$ cat config.mk
export PLATFORM = ihp-sg13g2
export DESIGN_NAME = sum_seg_display
export DESIGN_NICKNAME = d
export VERILOG_FILES = /design/src/rtl/sum_seg_display.sv
export SDC_FILE = /design/constraint.sdc
export NUM_CORES = 1
export LEC_CHECK = 0
export ABC_CLOCK_PERIOD_IN_PS = 2600
export BUFFER_PORTS_ARGS = -buffer_cell sg13g2_buf_2
export CAP_MARGIN = 20
export CORE_MARGIN = 20
export CORE_UTILIZATION = 45
export DETAILED_ROUTE_END_ITERATION = 6
export PLACE_DENSITY = 0.73
export SLEW_MARGIN = 25
export SYNTH_ARGS = -nofsm -noshare
export SYNTH_HDL_FRONTEND = slang
export SYNTH_SLANG_ARGS = --single-unit
$ cat constraint.sdc
create_clock -name clk -period 2.6 [get_ports clk]
set_input_delay 0.52 -clock clk [delete_from_list [all_inputs] [get_ports clk]]
set_output_delay 0.52 -clock clk [all_outputs]
set_load 0.1 [all_outputs]
$ cat src/rtl/sum_seg_display.sv
// Captures the 5-bit adder result and shows it as two multiplexed decimal digits on a 7-segment display.
// Latency: value_q updates on the load edge; seg/an follow one edge later.
// Backpressure: none. load is a plain strobe and is sampled on every edge.
module sum_seg_display #(
  parameter int unsigned REFRESH_DIV    = 50000,
  parameter bit          SEG_ACTIVE_LOW = 1'b1
) (
  input  logic       clk,
  input  logic       rst_n,
  input  logic       load,
  input  logic [3:0] sum_in,
  input  logic       cout_in,
  output logic [4:0] value_q,
  output logic [6:0] seg,
  output logic [1:0] an,
  output logic       dp
);

  localparam logic [19:0] TC       = 20'(REFRESH_DIV - 1);
  localparam logic [6:0]  SEG_OFF  = SEG_ACTIVE_LOW ? 7'h7F : 7'h00;
  localparam logic [1:0]  AN_OFF   = SEG_ACTIVE_LOW ? 2'b11 : 2'b00;
  localparam logic [1:0]  AN_UNITS = SEG_ACTIVE_LOW ? 2'b10 : 2'b01;
  localparam logic [1:0]  AN_TENS  = SEG_ACTIVE_LOW ? 2'b01 : 2'b10;
  localparam logic        DP_OFF   = SEG_ACTIVE_LOW;

  typedef enum logic {IDLE, SHOW} state_t;

  state_t      state;
  logic [19:0] cnt;
  logic        digit_sel;
  logic [1:0]  tens;
  logic [3:0]  units;

  function automatic logic [6:0] pattern(input logic [3:0] d);
    logic [6:0] p;
    case (d)
      4'd0:    p = 7'h3F;
      4'd1:    p = 7'h06;
      4'd2:    p = 7'h5B;
      4'd3:    p = 7'h4F;
      4'd4:    p = 7'h66;
      4'd5:    p = 7'h6D;
      4'd6:    p = 7'h7D;
      4'd7:    p = 7'h07;
      4'd8:    p = 7'h7F;
      4'd9:    p = 7'h6F;
      default: p = 7'h00;
    endcase
    return SEG_ACTIVE_LOW ? ~p : p;
  endfunction

  // Value never exceeds 31, so a three-way compare replaces a divider.
  always_comb begin
    tens = 2'd0;
    if (value_q >= 5'd30)      tens = 2'd3;
    else if (value_q >= 5'd20) tens = 2'd2;
    else if (value_q >= 5'd10) tens = 2'd1;
    units = 4'(value_q - 5'(tens) * 5'd10);
  end

  always_ff @(posedge clk or negedge rst_n) begin
    if (!rst_n) begin
      value_q   <= '0;
      cnt       <= '0;
      digit_sel <= 1'b0;
      state     <= IDLE;
      seg       <= SEG_OFF;
      an        <= AN_OFF;
      dp        <= DP_OFF;
    end else begin
      if (cnt == TC) begin
        cnt       <= '0;
        digit_sel <= ~digit_sel;
      end else begin
        cnt <= cnt + 20'd1;
      end

      if (load) value_q <= {cout_in, sum_in};
      dp <= DP_OFF;

      case (state)
        IDLE: begin
          seg <= SEG_OFF;
          an  <= AN_OFF;
          if (load) state <= SHOW;
        end
        SHOW: begin
          if (!digit_sel) begin
            seg <= pattern(units);
            an  <= AN_UNITS;
          end else if (tens != 2'd0) begin
            seg <= pattern({2'b00, tens});
            an  <= AN_TENS;
          end else begin
            // Leading zero: tens digit dark for this whole phase.
            seg <= SEG_OFF;
            an  <= AN_OFF;
          end
        end
        default: state <= IDLE;
      endcase
    end
  end

endmodule

$ cat ihp-sg13g2_excerpts/config.mk
# Excerpt of ihp-sg13g2/config.mk
# The design's config.mk overrides what is set with ?=.
export DONT_USE_CELLS += \
sg13g2_lgcp_1 \
sg13g2_sighold \
sg13g2_slgcp_1 \
sg13g2_dfrbp_2
export MIN_ROUTING_LAYER    ?= Metal2
export MAX_ROUTING_LAYER    ?= Metal5
$ cat ihp-sg13g2_excerpts/tech.lef
# Excerpt of ihp-sg13g2/lef/sg13g2_tech.lef
LAYER Metal1
  TYPE ROUTING ;
  DIRECTION HORIZONTAL ;
  PITCH 0.42 ;
  WIDTH 0.16 ;
END Metal1
LAYER Metal2
  TYPE ROUTING ;
  DIRECTION VERTICAL ;
  PITCH 0.48 ;
  WIDTH 0.20 ;
END Metal2
LAYER Metal3
  TYPE ROUTING ;
  DIRECTION HORIZONTAL ;
  PITCH 0.42 ;
  WIDTH 0.20 ;
END Metal3
LAYER Metal4
  TYPE ROUTING ;
  DIRECTION VERTICAL ;
  PITCH 0.48 ;
  WIDTH 0.20 ;
END Metal4
LAYER Metal5
  TYPE ROUTING ;
  DIRECTION HORIZONTAL ;
  PITCH 0.42 ;
  WIDTH 0.20 ;
END Metal5
# Excerpt of ihp-sg13g2/lef/sg13g2_stdcell.lef
SITE CoreSite
  CLASS CORE ;
  SIZE 0.48 BY 3.78 ;
END CoreSite
$ cat ihp-sg13g2_excerpts/setRC.tcl
# Excerpt of ihp-sg13g2/setRC.tcl
# kohm/um and pF/um, for estimates until the routed wires are extracted.
set_layer_rc -layer Metal2 -resistance 2.53519E-03 -capacitance 1.69121E-04
set_layer_rc -layer Metal3 -resistance 1.54329E-03 -capacitance 1.82832E-04
set_layer_rc -layer Metal4 -resistance 6.31424E-04 -capacitance 1.66454E-04
set_layer_rc -layer Metal5 -resistance 6.84051E-04 -capacitance 8.57431E-05
set_wire_rc -signal -resistance 2.07259E-03 -capacitance 1.73072E-04
set_wire_rc -clock -resistance 2.48603E-03 -capacitance 1.44812E-04
$ cat ihp-sg13g2_excerpts/cells.lib
/* An excerpt, not the whole library; the values are those that the flow read. Cells: for some kinds
   of gate, the type with the most instances after synthesis of run 1. Some cells of the worst setup
   path after layout of run 1 are included. Some of that path's arcs have their delay table, with
   only the index points near the path's slews and loads. Of an arc's conditions, only those that
   set its delay on the path are kept. Everything else is left out. */
/* ihp-sg13g2/lib/sg13g2_stdcell_typ_1p20V_25C.lib */
library (sg13g2_stdcell_typ_1p20V_25C) {
  delay_model : table_lookup;
  capacitive_load_unit (1,pf);
  leakage_power_unit : "1pW";
  time_unit : "1ns";
  voltage_unit : "1V";
  nom_temperature : 25;
  nom_voltage : 1.2;
  operating_conditions (sg13g2_stdcell_typ_1p20V_25C) {
    process : 1;
    temperature : 25;
    voltage : 1.2;
  }
  lu_table_template (TIMING_DELAY_7x7ds1) {
    variable_1 : input_net_transition;
    variable_2 : total_output_net_capacitance;
  }
  cell (sg13g2_buf_1) {
    area : 7.2576;
    pin (X) {
      direction : "output";
      function : "A";
      max_capacitance : 0.3;
      timing () {
        related_pin : "A";
        timing_sense : positive_unate;
        timing_type : combinational;
        cell_rise (TIMING_DELAY_7x7ds1) {
          index_1 ("0.0186, 0.0966, 0.174");
          index_2 ("0.0234, 0.039, 0.0648");
          values ( \
            "0.115315, 0.158891, 0.230819", \
            "0.149228, 0.192875, 0.26469", \
            "0.170779, 0.214343, 0.286279" \
          );
        }
      }
    }
    pin (A) {
      direction : "input";
      capacitance : 0.00226339;
    }
  }
  cell (sg13g2_dfrbpq_1) {
    area : 48.9888;
    cell_leakage_power : 510.516;
    pin (Q) {
      direction : "output";
      function : "IQ";
      max_capacitance : 0.3;
      timing () {
        related_pin : "CLK";
        timing_sense : non_unate;
        timing_type : rising_edge;
        cell_rise (TIMING_DELAY_7x7ds1) {
          index_1 ("0.0186, 0.0966, 0.174");
          index_2 ("0.001, 0.0234, 0.039");
          values ( \
            "0.156312, 0.221556, 0.264872", \
            "0.193883, 0.259702, 0.303134", \
            "0.219552, 0.28525, 0.328671" \
          );
        }
      }
    }
    pin (CLK) {
      direction : "input";
      capacitance : 0.00276968;
    }
    pin (D) {
      direction : "input";
      capacitance : 0.00141962;
    }
    pin (RESET_B) {
      direction : "input";
      capacitance : 0.00508666;
    }
    ff (IQ,IQN) {
      clear : "RESET_B'";
      clocked_on : "CLK";
      next_state : "D";
    }
  }
  cell (sg13g2_inv_1) {
    area : 5.4432;
    cell_leakage_power : 63.0032;
    pin (Y) {
      direction : "output";
      function : "!(A)";
      max_capacitance : 0.3;
    }
    pin (A) {
      direction : "input";
      capacitance : 0.00286745;
    }
  }
  cell (sg13g2_nand2_1) {
    area : 7.2576;
    cell_leakage_power : 81.2456;
    pin (Y) {
      direction : "output";
      function : "!(A*B)";
      max_capacitance : 0.3;
    }
    pin (A) {
      direction : "input";
      capacitance : 0.00288593;
    }
    pin (B) {
      direction : "input";
      capacitance : 0.00297812;
    }
  }
  cell (sg13g2_nand4_1) {
    area : 10.8864;
    pin (Y) {
      direction : "output";
      function : "!(A*B*C*D)";
      max_capacitance : 0.3;
      timing () {
        related_pin : "A";
        timing_sense : negative_unate;
        timing_type : combinational;
        cell_fall (TIMING_DELAY_7x7ds1) {
          index_1 ("0.0186, 0.0966");
          index_2 ("0.001, 0.0234, 0.039");
          values ( \
            "0.0571422, 0.23621, 0.358715", \
            "0.0832838, 0.269501, 0.392465" \
          );
        }
      }
    }
    pin (A) {
      direction : "input";
      capacitance : 0.00287103;
    }
    pin (B) {
      direction : "input";
      capacitance : 0.00301034;
    }
    pin (C) {
      direction : "input";
      capacitance : 0.00302907;
    }
    pin (D) {
      direction : "input";
      capacitance : 0.00299934;
    }
  }
  cell (sg13g2_nor2_1) {
    area : 7.2576;
    cell_leakage_power : 82.9235;
    pin (Y) {
      direction : "output";
      function : "!(A+B)";
      max_capacitance : 0.3;
    }
    pin (A) {
      direction : "input";
      capacitance : 0.00304068;
    }
    pin (B) {
      direction : "input";
      capacitance : 0.00291906;
    }
  }
  cell (sg13g2_nor2_2) {
    area : 10.8864;
    pin (Y) {
      direction : "output";
      function : "!(A+B)";
      max_capacitance : 0.3;
      timing () {
        related_pin : "B";
        timing_sense : negative_unate;
        timing_type : combinational;
        cell_rise (TIMING_DELAY_7x7ds1) {
          index_1 ("0.0966, 0.174, 0.3294");
          index_2 ("0.001, 0.0234, 0.039");
          values ( \
            "0.0515849, 0.133242, 0.179925", \
            "0.062146, 0.161613, 0.212425", \
            "0.0767924, 0.204997, 0.266687" \
          );
        }
      }
    }
    pin (A) {
      direction : "input";
      capacitance : 0.00580332;
    }
    pin (B) {
      direction : "input";
      capacitance : 0.00560432;
    }
  }
  cell (sg13g2_nor3_2) {
    area : 16.3296;
    pin (Y) {
      direction : "output";
      function : "!(A+B+C)";
      max_capacitance : 0.6;
      timing () {
        related_pin : "A";
        timing_sense : negative_unate;
        timing_type : combinational;
        cell_rise (TIMING_DELAY_7x7ds1) {
          index_1 ("0.174, 0.3294, 0.6408");
          index_2 ("0.001, 0.0468");
          values ( \
            "0.109775, 0.323608", \
            "0.128533, 0.362803", \
            "0.149125, 0.428172" \
          );
        }
      }
    }
    pin (A) {
      direction : "input";
      capacitance : 0.00575969;
    }
    pin (B) {
      direction : "input";
      capacitance : 0.0057518;
    }
    pin (C) {
      direction : "input";
      capacitance : 0.00557185;
    }
  }
  cell (sg13g2_o21ai_1) {
    area : 9.072;
    cell_leakage_power : 126.64;
    pin (Y) {
      direction : "output";
      function : "!((A1+A2)*B1)";
      max_capacitance : 0.3;
    }
    pin (A1) {
      direction : "input";
      capacitance : 0.00337155;
    }
    pin (A2) {
      direction : "input";
      capacitance : 0.0033406;
    }
    pin (B1) {
      direction : "input";
      capacitance : 0.00320963;
    }
  }
  cell (sg13g2_xor2_1) {
    area : 14.5152;
    pin (X) {
      direction : "output";
      function : "(A^B)";
      max_capacitance : 0.3;
      timing () {
        related_pin : "B";
        timing_sense : positive_unate;
        timing_type : combinational;
        when : "!A";
        cell_rise (TIMING_DELAY_7x7ds1) {
          index_1 ("0.0186, 0.0966, 0.174");
          index_2 ("0.001, 0.0234");
          values ( \
            "0.0748588, 0.203347", \
            "0.106176, 0.236836", \
            "0.127468, 0.258204" \
          );
        }
      }
    }
    pin (A) {
      direction : "input";
      capacitance : 0.00574527;
    }
    pin (B) {
      direction : "input";
      capacitance : 0.00513561;
    }
  }
}
# ---- The excerpt's cells in the synthesized netlist of run 1
# cell_type count area_um2
set synth_cell_usage {}
lappend synth_cell_usage {dfrbpq_1 36 1763.6}
lappend synth_cell_usage {nand2_1 22 159.7}
lappend synth_cell_usage {inv_1 21 114.3}
lappend synth_cell_usage {nor2_1 18 130.6}
lappend synth_cell_usage {o21ai_1 14 127.0}
lappend synth_cell_usage {buf_1 8 58.1}
lappend synth_cell_usage {xor2_1 7 101.6}
lappend synth_cell_usage {nand4_1 6 65.3}
lappend synth_cell_usage {nor3_2 1 16.3}
lappend synth_cell_usage {nor2_2 1 10.9}
lappend synth_cell_usage {{other types (17)} 66 731.1}
lappend synth_cell_usage {total 200 3278.5}

# ---- Slew, load and delay along the final worst setup path of run 1
# Loads are pin plus wire capacitance. Wire resistance can move a delay away from a plain table lookup.
dict set report layout_path_start {
  kind {reg-to-reg}
  launch_clock_arrival_ns 0.2137
}
# cell_type pins edges wire_delay_in_ns input_transition_ns load_cap_pF arc_delay_ns
set layout_path_arcs {}
lappend layout_path_arcs {dfrbpq_1 CLK->Q rise->rise 0.0000 0.0368 0.0207 0.2224}
lappend layout_path_arcs {nand4_1 A->Y rise->fall 0.0001 0.0912 0.0298 0.3171}
lappend layout_path_arcs {nor3_2 A->Y fall->rise 0.0004 0.3461 0.0082 0.1666}
lappend layout_path_arcs {buf_1 A->X rise->rise 0.0001 0.1098 0.0350 0.1850}
lappend layout_path_arcs {nand4_1 C->Y rise->fall 0.0006 0.1483 0.0118 0.2071}
lappend layout_path_arcs {nor2_2 B->Y fall->rise 0.0000 0.1699 0.0068 0.0871}
lappend layout_path_arcs {xor2_1 B->X rise->rise 0.0000 0.0694 0.0019 0.1007}
dict set report layout_capture {
  arrival_ns 1.5009
  required_ns 2.6946
  path_slack_ns 1.1937
}

==> results of run 1 <==
[flip-flops by register name, indices dropped and copies added, names as in the netlist]
register	count
cnt	20
value_q	5
an	2
seg	7
digit_sel	1
state	1
[worst max-delay path, stage by stage, from the launching register on]
cell,delay [ns]
dfrbpq_1,0.22
nand4_1,0.32
nor3_2,0.17
buf_1,0.19
nand4_1,0.21
nor2_2,0.09
xor2_1,0.10
[metrics by stage]
| stage | setup slack, ns | hold WS (ns) | util (%) |
|---|---|---|---|
| final | 1.19 | 0.283 | 54.0 |
| after global routing | 1.08 | 0.291 | 54.0 |
| after CTS | 1.19 | 0.288 | 54.0 |
| after detailed placement | 1.20 | 0.277 | 51.8 |
| after global placement | 1.27 | 0.272 | 51.8 |
| after floorplan | 1.21 | 0.256 | - |
[power groups by stage]
stage	Sequential [W]	Clock [W]	Combinational [W]
after floorplan	0.000798	0	0.000122
after global placement	0.000777	0	0.000185
after detailed placement	0.000777	0	0.000185
after CTS	0.000769	0.000256	0.000186
after global routing	0.000770	0.000278	0.000198
final	0.000769	0.000248	0.000184
[area by class of cell]
cell class              count  area (um2)
fillers                   400        3100
flip-flops and latches     36        1760
multi-input cells         133        1320
repair buffers             34         285
clock buffers               9         131
inverters                  21         114
clock inverters             4        21.8
tie cells                   1        7.26
[cells by family after synthesis]
| logic type | count (synthesis) |
|---|---|
| simple gates | 81 |
| flops | 36 |
| compound gates | 31 |
| buf+inv | 30 |
| xor+xnor | 20 |
| mux | 1 |
| other cells | 1 |
[path summary, 6_finish.rpt]
kind | start | end | depth (start not counted)
min in group asynchronous | rst_n | cnt[19] | 1
worst max register to register | cnt[0] | cnt[19] | 6
worst min-delay path | cnt[19] | cnt[19] | 1
worst max-delay path | cnt[0] | cnt[19] | 6
max in group asynchronous | rst_n | value_q[4] | 3
worst min register to register | cnt[19] | cnt[19] | 1
[synth_stat cells, drive strengths merged (3+ instances only)]
master	n	area share, %
nor4	3	1.0
nand4	6	2.0
nand2b	4	1.1
a21o	3	1.2
nand2	22	4.9
inv	21	3.5
a22oi	4	1.3
dfrbpq	36	54
xnor2	13	5.8
a21oi	9	2.5
nor2b	3	0.83
nor3	8	2.4
and4	3	1.3
nor2	19	4.3
buf	9	2.2
o21ai	14	3.9
xor2	7	3.1
nand3	10	2.8
[placed cells by master, fill, tap and decap left out, drive strengths merged]
cell,synthesis,routed
nand2,22,22
xor2,7,7
and2,1,1
nor4,3,3
inv,21,25
nand2b,4,4
tiehi,1,1
xnor2,13,13
nand3,10,10
a221oi,1,1
a21oi,9,9
nor3,8,8
a21o,3,3
dfrbpq,36,36
mux2,1,1
nand4,6,6
nor2,19,19
buf,9,43
nor2b,3,3
and4,3,3
or2,1,1
a22oi,4,4
and3,1,1
o21ai,14,14
[per-layer routing]
layer	GRT usage (%)	up-vias	wire length, um
Metal1	-	762	-
Metal2	10.8	564	2470
Metal3	6.89	17	2080
Metal4	0	0	60
Metal5	0	-	0
==> impl_results.md, run 1 <==
* DR vias/cell at 5.64
* GPL Wtd Cong at 0.483
* Final hold vios at 0
* Slew Viols, Final at 0
* Die height at 125 um
* Max frequency at 711 MHz
* Max Buffers Root-to-Sink at 2
* I/O Pins at 23
* Flop2flop setup slack at 1.19 ns
* Avg WL per Cell at 19.4 um
* Dpl cells at 225
* Dominant synthesized flop cell: dfrbpq_1
* Synth warn at 1
* Top fanout value on the critical path at 8
* DRC at 0
* Xor/xnor share of the synthesized area at 8.85%
* Proportion of layout cells with a drive suffix above 1 at 13.4%
* DIE AREA at 15,700 um2
* Initial antenna violation count at 0
* Distinct cell type count after synthesis at 27
* Compound-Gate Fraction of Synth Area at 9.29%
* Power Dens Cells at 330 nW/um2
* Clk root buf: buf_4
* TritonCTS clock tree: built
* Inserted Diodes at 0
* Leakage Power at 206 nW
* Post-synthesis mux area share at 0.553%
* TritonCTS Buffers at 9
* DRT Pass-1 Iters at 4
* Final Setup Violations at 0
* Combinational share of power at 15.3%
* Clk_skew at 0.00319 ns
* Total power at 0.00120 W
* Max Cap Viol at 0
* # Taps at 0
* Net Sw Frac at 22.1%
* Core area at 6740 um2
* Area growth syn-to-layout at 11.1%
* Avg Inst Size Synth at 16.4 um2
* Crit. End Element: flip-flop
* Reg clk slew, reported paths at 0.04 ns
* Vias in the first global route at 1,357
* Setup tns final at 0 ns
* Sw power at 0.000266 W
* Register area share after synthesis at 53.8%
* H-tree depth at 3
* Post-DRT Antenna Nets at 0
* Register share of total power at 64.0%
* Die span in x at 125 um
* Starting Density at 48.6%
* Pint at 0.000935 W
* Largest family of logic cells by synthesized area: simple AND/OR/NAND/NOR gates
* Drt first-iter violations at 37
* First-pass GRT wire length at 7690 um
* Num rows at 21
* Post-cts hold buffer count at 0
* Gr usage total at 4.30%
* Outcome: complete, no violations
* Synthesized net count at 208
* Detailed-route via count at 1,343
* VDD IR max at 2.82 mV
* CTS resizes at 0
* Post-layout net count at 244
* Clk pwr share at 20.6%
* Hold Crit Class: flip-flop to flip-flop
* Total gr overflow at 0
* Min Tclk post-route at 1.41 ns
* Setup crit start kind: flip-flop
* Setup Fix Bufs, Post-CTS at 0
* Post-synthesis instance total at 200
* Rel. slew slack at 86.2%
* Largest net degree at the start of global routing at 9
* Worst skew pair latency at 0.22 ns
* Worst-margin pin slew at 0.346 ns
* Syn Std Cell Area at 3280 um2
* IO buf count at 21
* Simple-gate portion of the synthesized area at 21.6%
* Crit path arrival time at 1.50 ns
* Req. time, crit path at 2.69 ns
* Final wirelength at 4610 um
* Final instance area at 3640 um2
* Crit path kind: flip-flop to flip-flop
* Post-synthesis register bit count at 36
* DP HPWL at 3530 um
* Unrepaired setup endpoints after global routing: no
* Max-fanout violation count at 0
* Post-place instance area at 3490 um2
* Clock Sinks at 36
* Final cell count without fillers at 238
* Period utilisation layout at 54.1%
(Power assumes the default switching activity.)
==> run 2, diff against run 1 <==
Settings changed: ABC_AREA from default to 1, ABC_CLOCK_PERIOD_IN_PS 2600 to 1100, PLACE_DENSITY 0.73 to 0.76.
Clock period 2.6 ns to 1.1 ns, I/O delays scaled along.
==> impl_results.md, run 2 <==
* Post-layout net count at 282
* Vias in the first global route at 1,444
* Die span in x at 122 um
* Area growth syn-to-layout at 31.6%
* Synth area leaders: dfrbpq_1 59%, inv_1 6.7%, nand2_1 5.3%
* Hold Crit Class: input pin to flip-flop
* Final wirelength at 5300 um
* Gr usage total at 5.35%
* Clock Sinks at 36
* Starting Density at 48.8%
* DIE AREA at 14,800 um2
* Leakage Power at 157 nW
* Period utilisation layout at 127%
* IO buf count at 21
* Largest register FFs at 20
* Clk root buf: buf_4
* Most frequent cells in the layout: 59 x buf_1, 35 x inv_1, 29 x dfrbpq_1
* Reg clk slew, reported paths at 0.04 ns
* Count leader, synth: inv_1
* Cell mode on critical path: nor3_2
* Dominant synthesized flop cell: dfrbpq_1
* DRC at 0
* Crit path kind: flip-flop to flip-flop
* Final hold vios at 0
* Synthesized net count at 191
* Core area at 6130 um2
* Register area share after synthesis at 58.9%
* Max frequency at 718 MHz
* Max Buffers Root-to-Sink at 2
* Inserted Diodes at 0
* DRT Pass-1 Iters at 4
* Worst-margin pin slew at 0.270 ns
* Placement Setup Slack at -0.219 ns
* Post-cts hold buffer count at 0
* Proportion of layout cells with a drive suffix above 1 at 26.9%
* First-pass GRT wire length at 8610 um
* Avg Inst Size Synth at 16.4 um2
* Hold_ws at 0.158 ns
* TritonCTS Buffers at 9
* Synth warn at 1
* Unrepaired setup endpoints after global routing: yes
* Final Setup Violations at 17
* Top Registers: cnt x20, seg x7, value_q x5
* Crit path arrival time at 1.50 ns
* Rel. slew slack at 89.2%
* Synth top cells by count: 37 x inv_1, 36 x dfrbpq_1, 22 x nand2_1
* Post-DRT Antenna Nets at 0
* DP HPWL at 3720 um
* Worst skew pair latency at 0.22 ns
* Worst Path Buf+Inv at 1
* Power Dens Cells at 798 nW/um2
* Failing checks: setup timing
* TritonCTS clock tree: built
* Total gr overflow at 0
* Initial antenna violation count at 0
* Cell taking the most area after synthesis: dfrbpq_1
* H-tree depth at 3
* Crit. End Element: flip-flop
* Setup crit start kind: flip-flop
* VDD IR max at 10.2 mV
* I/O Pins at 23
* CP peak stage delay at 0.19 ns
* Avg WL per Cell at 19.0 um
* Detailed-route via count at 1,464
* Max-fanout violation count at 0
* Max Cap Viol at 0
* Post-synthesis register bit count at 36
* Biggest register: cnt
* Distinct cell type count after synthesis at 21
* Min Tclk post-route at 1.39 ns
* Seq. cell area at 1780 um2
* Cell Chain, Critical Path: nand2_2, nor3_2, nand4_1, nor3_2, nand4_1, buf_1, nor3_2, nand3_1, nor2b_2
* GPL Wtd Cong at 0.488
* Clk_skew at 0.00748 ns
* Top fanout value on the critical path at 4
* DR vias/cell at 5.25
* Synth top area share at 58.9%
* Post-synthesis instance total at 183
* # Taps at 0
* Num rows at 20
* Largest net degree at the start of global routing at 9
* Fillcell total at 321
* Multi-input gate area at 1130 um2
* Critical path's top delay family: simple AND/OR/NAND/NOR gates
* Drt first-iter violations at 73
* Die height at 122 um
* Outcome: complete, but fails checks
* Final setup margin at -0.292 ns
* Slew Viols, Final at 0
* Req. time, crit path at 1.21 ns
* Most common cell after layout, fill and taps aside: buf_1
* Cell with the biggest individual delay on the critical path: dfrbpq_2
* Syn Std Cell Area at 3000 um2
-- run 2: changes by cell type after synthesis, sizes merged, moves of 5 or more --
cell / delta
nor2: -5
inv: +16
buf: -7
xor2: -5
-- run 2: final timing paths --
check,startpoint,to,slack [ns],cells past startpoint
max,cnt[1],cnt[18],-0.29,9
min,sum_in[3],value_q[3],0.16,3
max reg2reg,cnt[1],cnt[18],-0.29,9
min reg2reg,cnt[7],cnt[7],0.29,1
max in group asynchronous,rst_n,cnt[3],0.57,2
min in group asynchronous,rst_n,cnt[11],0.24,1
-- run 2: layout make-up --
type / instances / area share, %
Clock inverter: 4 / 0.552
Timing Repair Buffer: 82 / 16.3
Tie cell: 1 / 0.184
Multi-Input combinational cell: 107 / 28.7
Inverter: 37 / 5.38
Clock buffer: 12 / 3.87
Sequential cell: 36 / 45.1
-- run 2: metal layers --
layer   vias up  part of all wire (%)  routed length (um)  track usage, %
Metal1      795                     -                   -               -
Metal2      625                    56                2980            15.1
Metal4        4                   4.4                 233          0.0653
Metal5        -                  0.47                  25               0
Metal3       40                    39                2060            7.23
-- run 2: what timing repair did --
| action | CTS | global route |
|---|---|---|
| gates resized for setup | 14 | 13 |
| pin swaps | 6 | 13 |
| setup endpoints to repair | 15 | 22 |
| gates cloned | 0 | 0 |
| setup buffers | 12 | 9 |
-- run 2: worst min-delay path, delay by kind of cell --
| kind | cells | cell delay [ns] |
|---|---|---|
| AO/OA/AOI/OAI | 1 | 0.04 |
| buffers and inverters | 1 | 0.06 |
| AND/OR/NAND/NOR | 1 | 0.03 |
-- run 2: kinds of logic (layout without fill, tap and decap cells) --
kind of cell           after synthesis  after routing  synth area share [%]
AND/OR/NAND/NOR                     73             73                  21.3
buffers and inverters               39            135                  7.21
flip-flops                          36             36                  58.9
AO/OA/AOI/OAI                       23             23                  7.09
XOR/XNOR                            11             11                  5.33
other                                1              1                 0.242
-- run 2: through the flow --
stage          power [W]  utilization, %  area (um2)  cells  TNS (ns)
2_1_floorplan    0.00232               -        3040    183     -3.44
3_3_place_gp     0.00248            58.1        3560    249     -1.16
3_5_place_dp     0.00248            58.1        3560    249     -1.90
4_1_cts          0.00315            63.0        3860    276     -2.27
5_1_grt          0.00326            64.3        3940    279     -4.59
6_report         0.00315            64.3        3940    279     -2.82
-- run 2: power breakdown --
part	internal [W]	switching [W]	total (W)
clock network	0.000341	0.000311	0.000653
logic	0.000172	0.000463	0.000635
registers	0.00184	0.0000214	0.00186
total	0.00235	0.000796	0.00315
==> run 3, diff against run 2 <==
Settings changed: RECOVER_POWER from default to 25.
==> impl_results.md, run 3 (synthesis results as in run 2) <==
* Setup crit start kind: flip-flop
* Proportion of layout cells with a drive suffix above 1 at 26.5%
* Top Registers: cnt x20, seg x7, value_q x5
* First-pass GRT wire length at 8610 um
* H-tree depth at 3
* Cell Chain, Critical Path: nand2_2, nor3_2, nand4_1, nor3_2, nand4_1, buf_1, nor3_2, nand3_1, nor2b_2
* Max frequency at 718 MHz
* Unrepaired setup endpoints after global routing: yes
* Area growth syn-to-layout at 31.6%
* Initial antenna violation count at 0
* Total gr overflow at 0
* Post-place instance area at 3560 um2
* Hold path startpoint: sum_in[3]
* Crit. End Element: flip-flop
* Net Sw Frac at 25.3%
* Crit path arrival time at 1.50 ns
* Setup tns final at -2.82 ns
* Final Util at 64.3%
* Cell with the biggest individual delay on the critical path: dfrbpq_2
* Starting Density at 48.8%
* Detailed-route via count at 1,464
* DRC at 0
* Req. time, crit path at 1.21 ns
* Core area at 6130 um2
* Max Buffers Root-to-Sink at 2
* Sw power at 0.000796 W
* IO buf count at 21
* Final Setup Violations at 17
* Outcome: complete, but fails checks
* Vias in the first global route at 1,444
* DRT Pass-1 Iters at 4
* Min Tclk post-route at 1.39 ns
* Top fanout value on the critical path at 4
* Clk pwr share at 20.7%
* Register share of total power at 59.1%
* Cell mode on critical path: nor3_2
* Drt first-iter violations at 73
* Avg WL per Cell at 19.0 um
* Final wirelength at 5300 um
* Failing checks: setup timing
* Rel. slew slack at 89.2%
* Slew Viols, Final at 0
* Crit path kind: flip-flop to flip-flop
* Num rows at 20
* Flop2flop setup slack at -0.29 ns
* Gr usage total at 5.35%
* VDD IR max at 10.2 mV
* Worst skew pair latency at 0.22 ns
* Die span in x at 122 um
* Max-fanout violation count at 0
* Post-layout net count at 282
* Combinational share of power at 20.2%
* Endpoint, Worst Hold: value_q[3]
* Clock Sinks at 36
* DR vias/cell at 5.25
* FF-to-FF path depth at 9
* Most common cell after layout, fill and taps aside: buf_1
* Hold Crit Class: input pin to flip-flop
* Pint at 0.00235 W
* Final setup margin at -0.292 ns
* Inserted Diodes at 0
* Critical R2R Capture: cnt[18]
* Final instance area at 3940 um2
* DIE AREA at 14,800 um2
* Largest net degree at the start of global routing at 9
* Hold_ws at 0.158 ns
* Leakage Power at 157 nW
* Dpl cells at 249
* Final cell count without fillers at 279
* Biggest register: cnt
* Period utilisation layout at 127%
* Final hold vios at 0
* Worst-margin pin slew at 0.270 ns
* Die height at 122 um
* Largest register FFs at 20
* Reg-to-reg startpoint: cnt[1]
* I/O Pins at 23
* # Taps at 0
* Most frequent cells in the layout: 60 x buf_1, 35 x inv_1, 29 x dfrbpq_1
* Clk_skew at 0.00748 ns
* GPL Wtd Cong at 0.488
* Clk root buf: buf_4
* Worst hold path cell count at 3
* Max Cap Viol at 0
* DP HPWL at 3720 um
* Power Dens Cells at 798 nW/um2
* CP peak stage delay at 0.19 ns
* Post-DRT Antenna Nets at 0
* TritonCTS Buffers at 9
* TritonCTS clock tree: built
* Reg clk slew, reported paths at 0.04 ns
[run 3: timing repair]
action                     in CTS  in global routing
resized for setup              14                 13
hold buffers                    0                  0
setup endpoints to repair      15                 22
pin swaps                       6                 13
setup buffers                  12                  9
gates cloned                    0                  0
[run 3: critical path: cells and delay by family, from the launching register on]
| family | cells | cell delay, ns |
|---|---|---|
| AND/OR/NAND/NOR | 8 | 0.97 |
| flip-flops | 1 | 0.19 |
| buffers and inverters | 1 | 0.11 |
[run 3: worst max-delay path by stage]
stage / slack [ns] / end / from
6_report: -0.29 / cnt[18] / cnt[1]
3_5_place_dp: -0.22 / cnt[15] / cnt[2]
3_3_place_gp: -0.12 / cnt[16] / cnt[1]
4_1_cts: -0.20 / cnt[18] / cnt[1]
5_1_grt: -0.38 / cnt[18] / cnt[1]
2_1_floorplan: -0.43 / cnt[18] / cnt[1]
[run 3: final cells by class]
cell class,instances,area (um2)
Fill cell,321,2190
Sequential cell,36,1780
Multi-Input combinational cell,107,1130
Timing Repair Buffer,82,640
Inverter,37,212
Clock buffer,12,152
Clock inverter,4,21.8
Tie cell,1,7.26
[run 3: layer usage]
layer	track usage, %	part of all wire [%]	wire length [um]	up-vias
Metal1	-	-	-	795
Metal2	15.1	56	2980	625
Metal3	7.23	39	2060	40
Metal4	0.0653	4.4	233	4
Metal5	0	0.47	25	-
[run 3: per-stage QoR]
stage	worst slack, ns	power (W)
after global placement	-0.119	0.00248
after global routing	-0.381	0.00326
final	-0.292	0.00315
after floorplan	-0.430	0.00232
after detailed placement	-0.219	0.00248
after CTS	-0.201	0.00315
[run 3: power by group through the flow]
stage                     Clock (W)  Sequential [W]  Combinational [W]
final                      0.000653         0.00186           0.000634
after global routing       0.000715         0.00186           0.000685
after CTS                  0.000663         0.00186           0.000624
after detailed placement          0         0.00188           0.000605
after global placement            0         0.00188           0.000598
after floorplan                   0         0.00193           0.000384
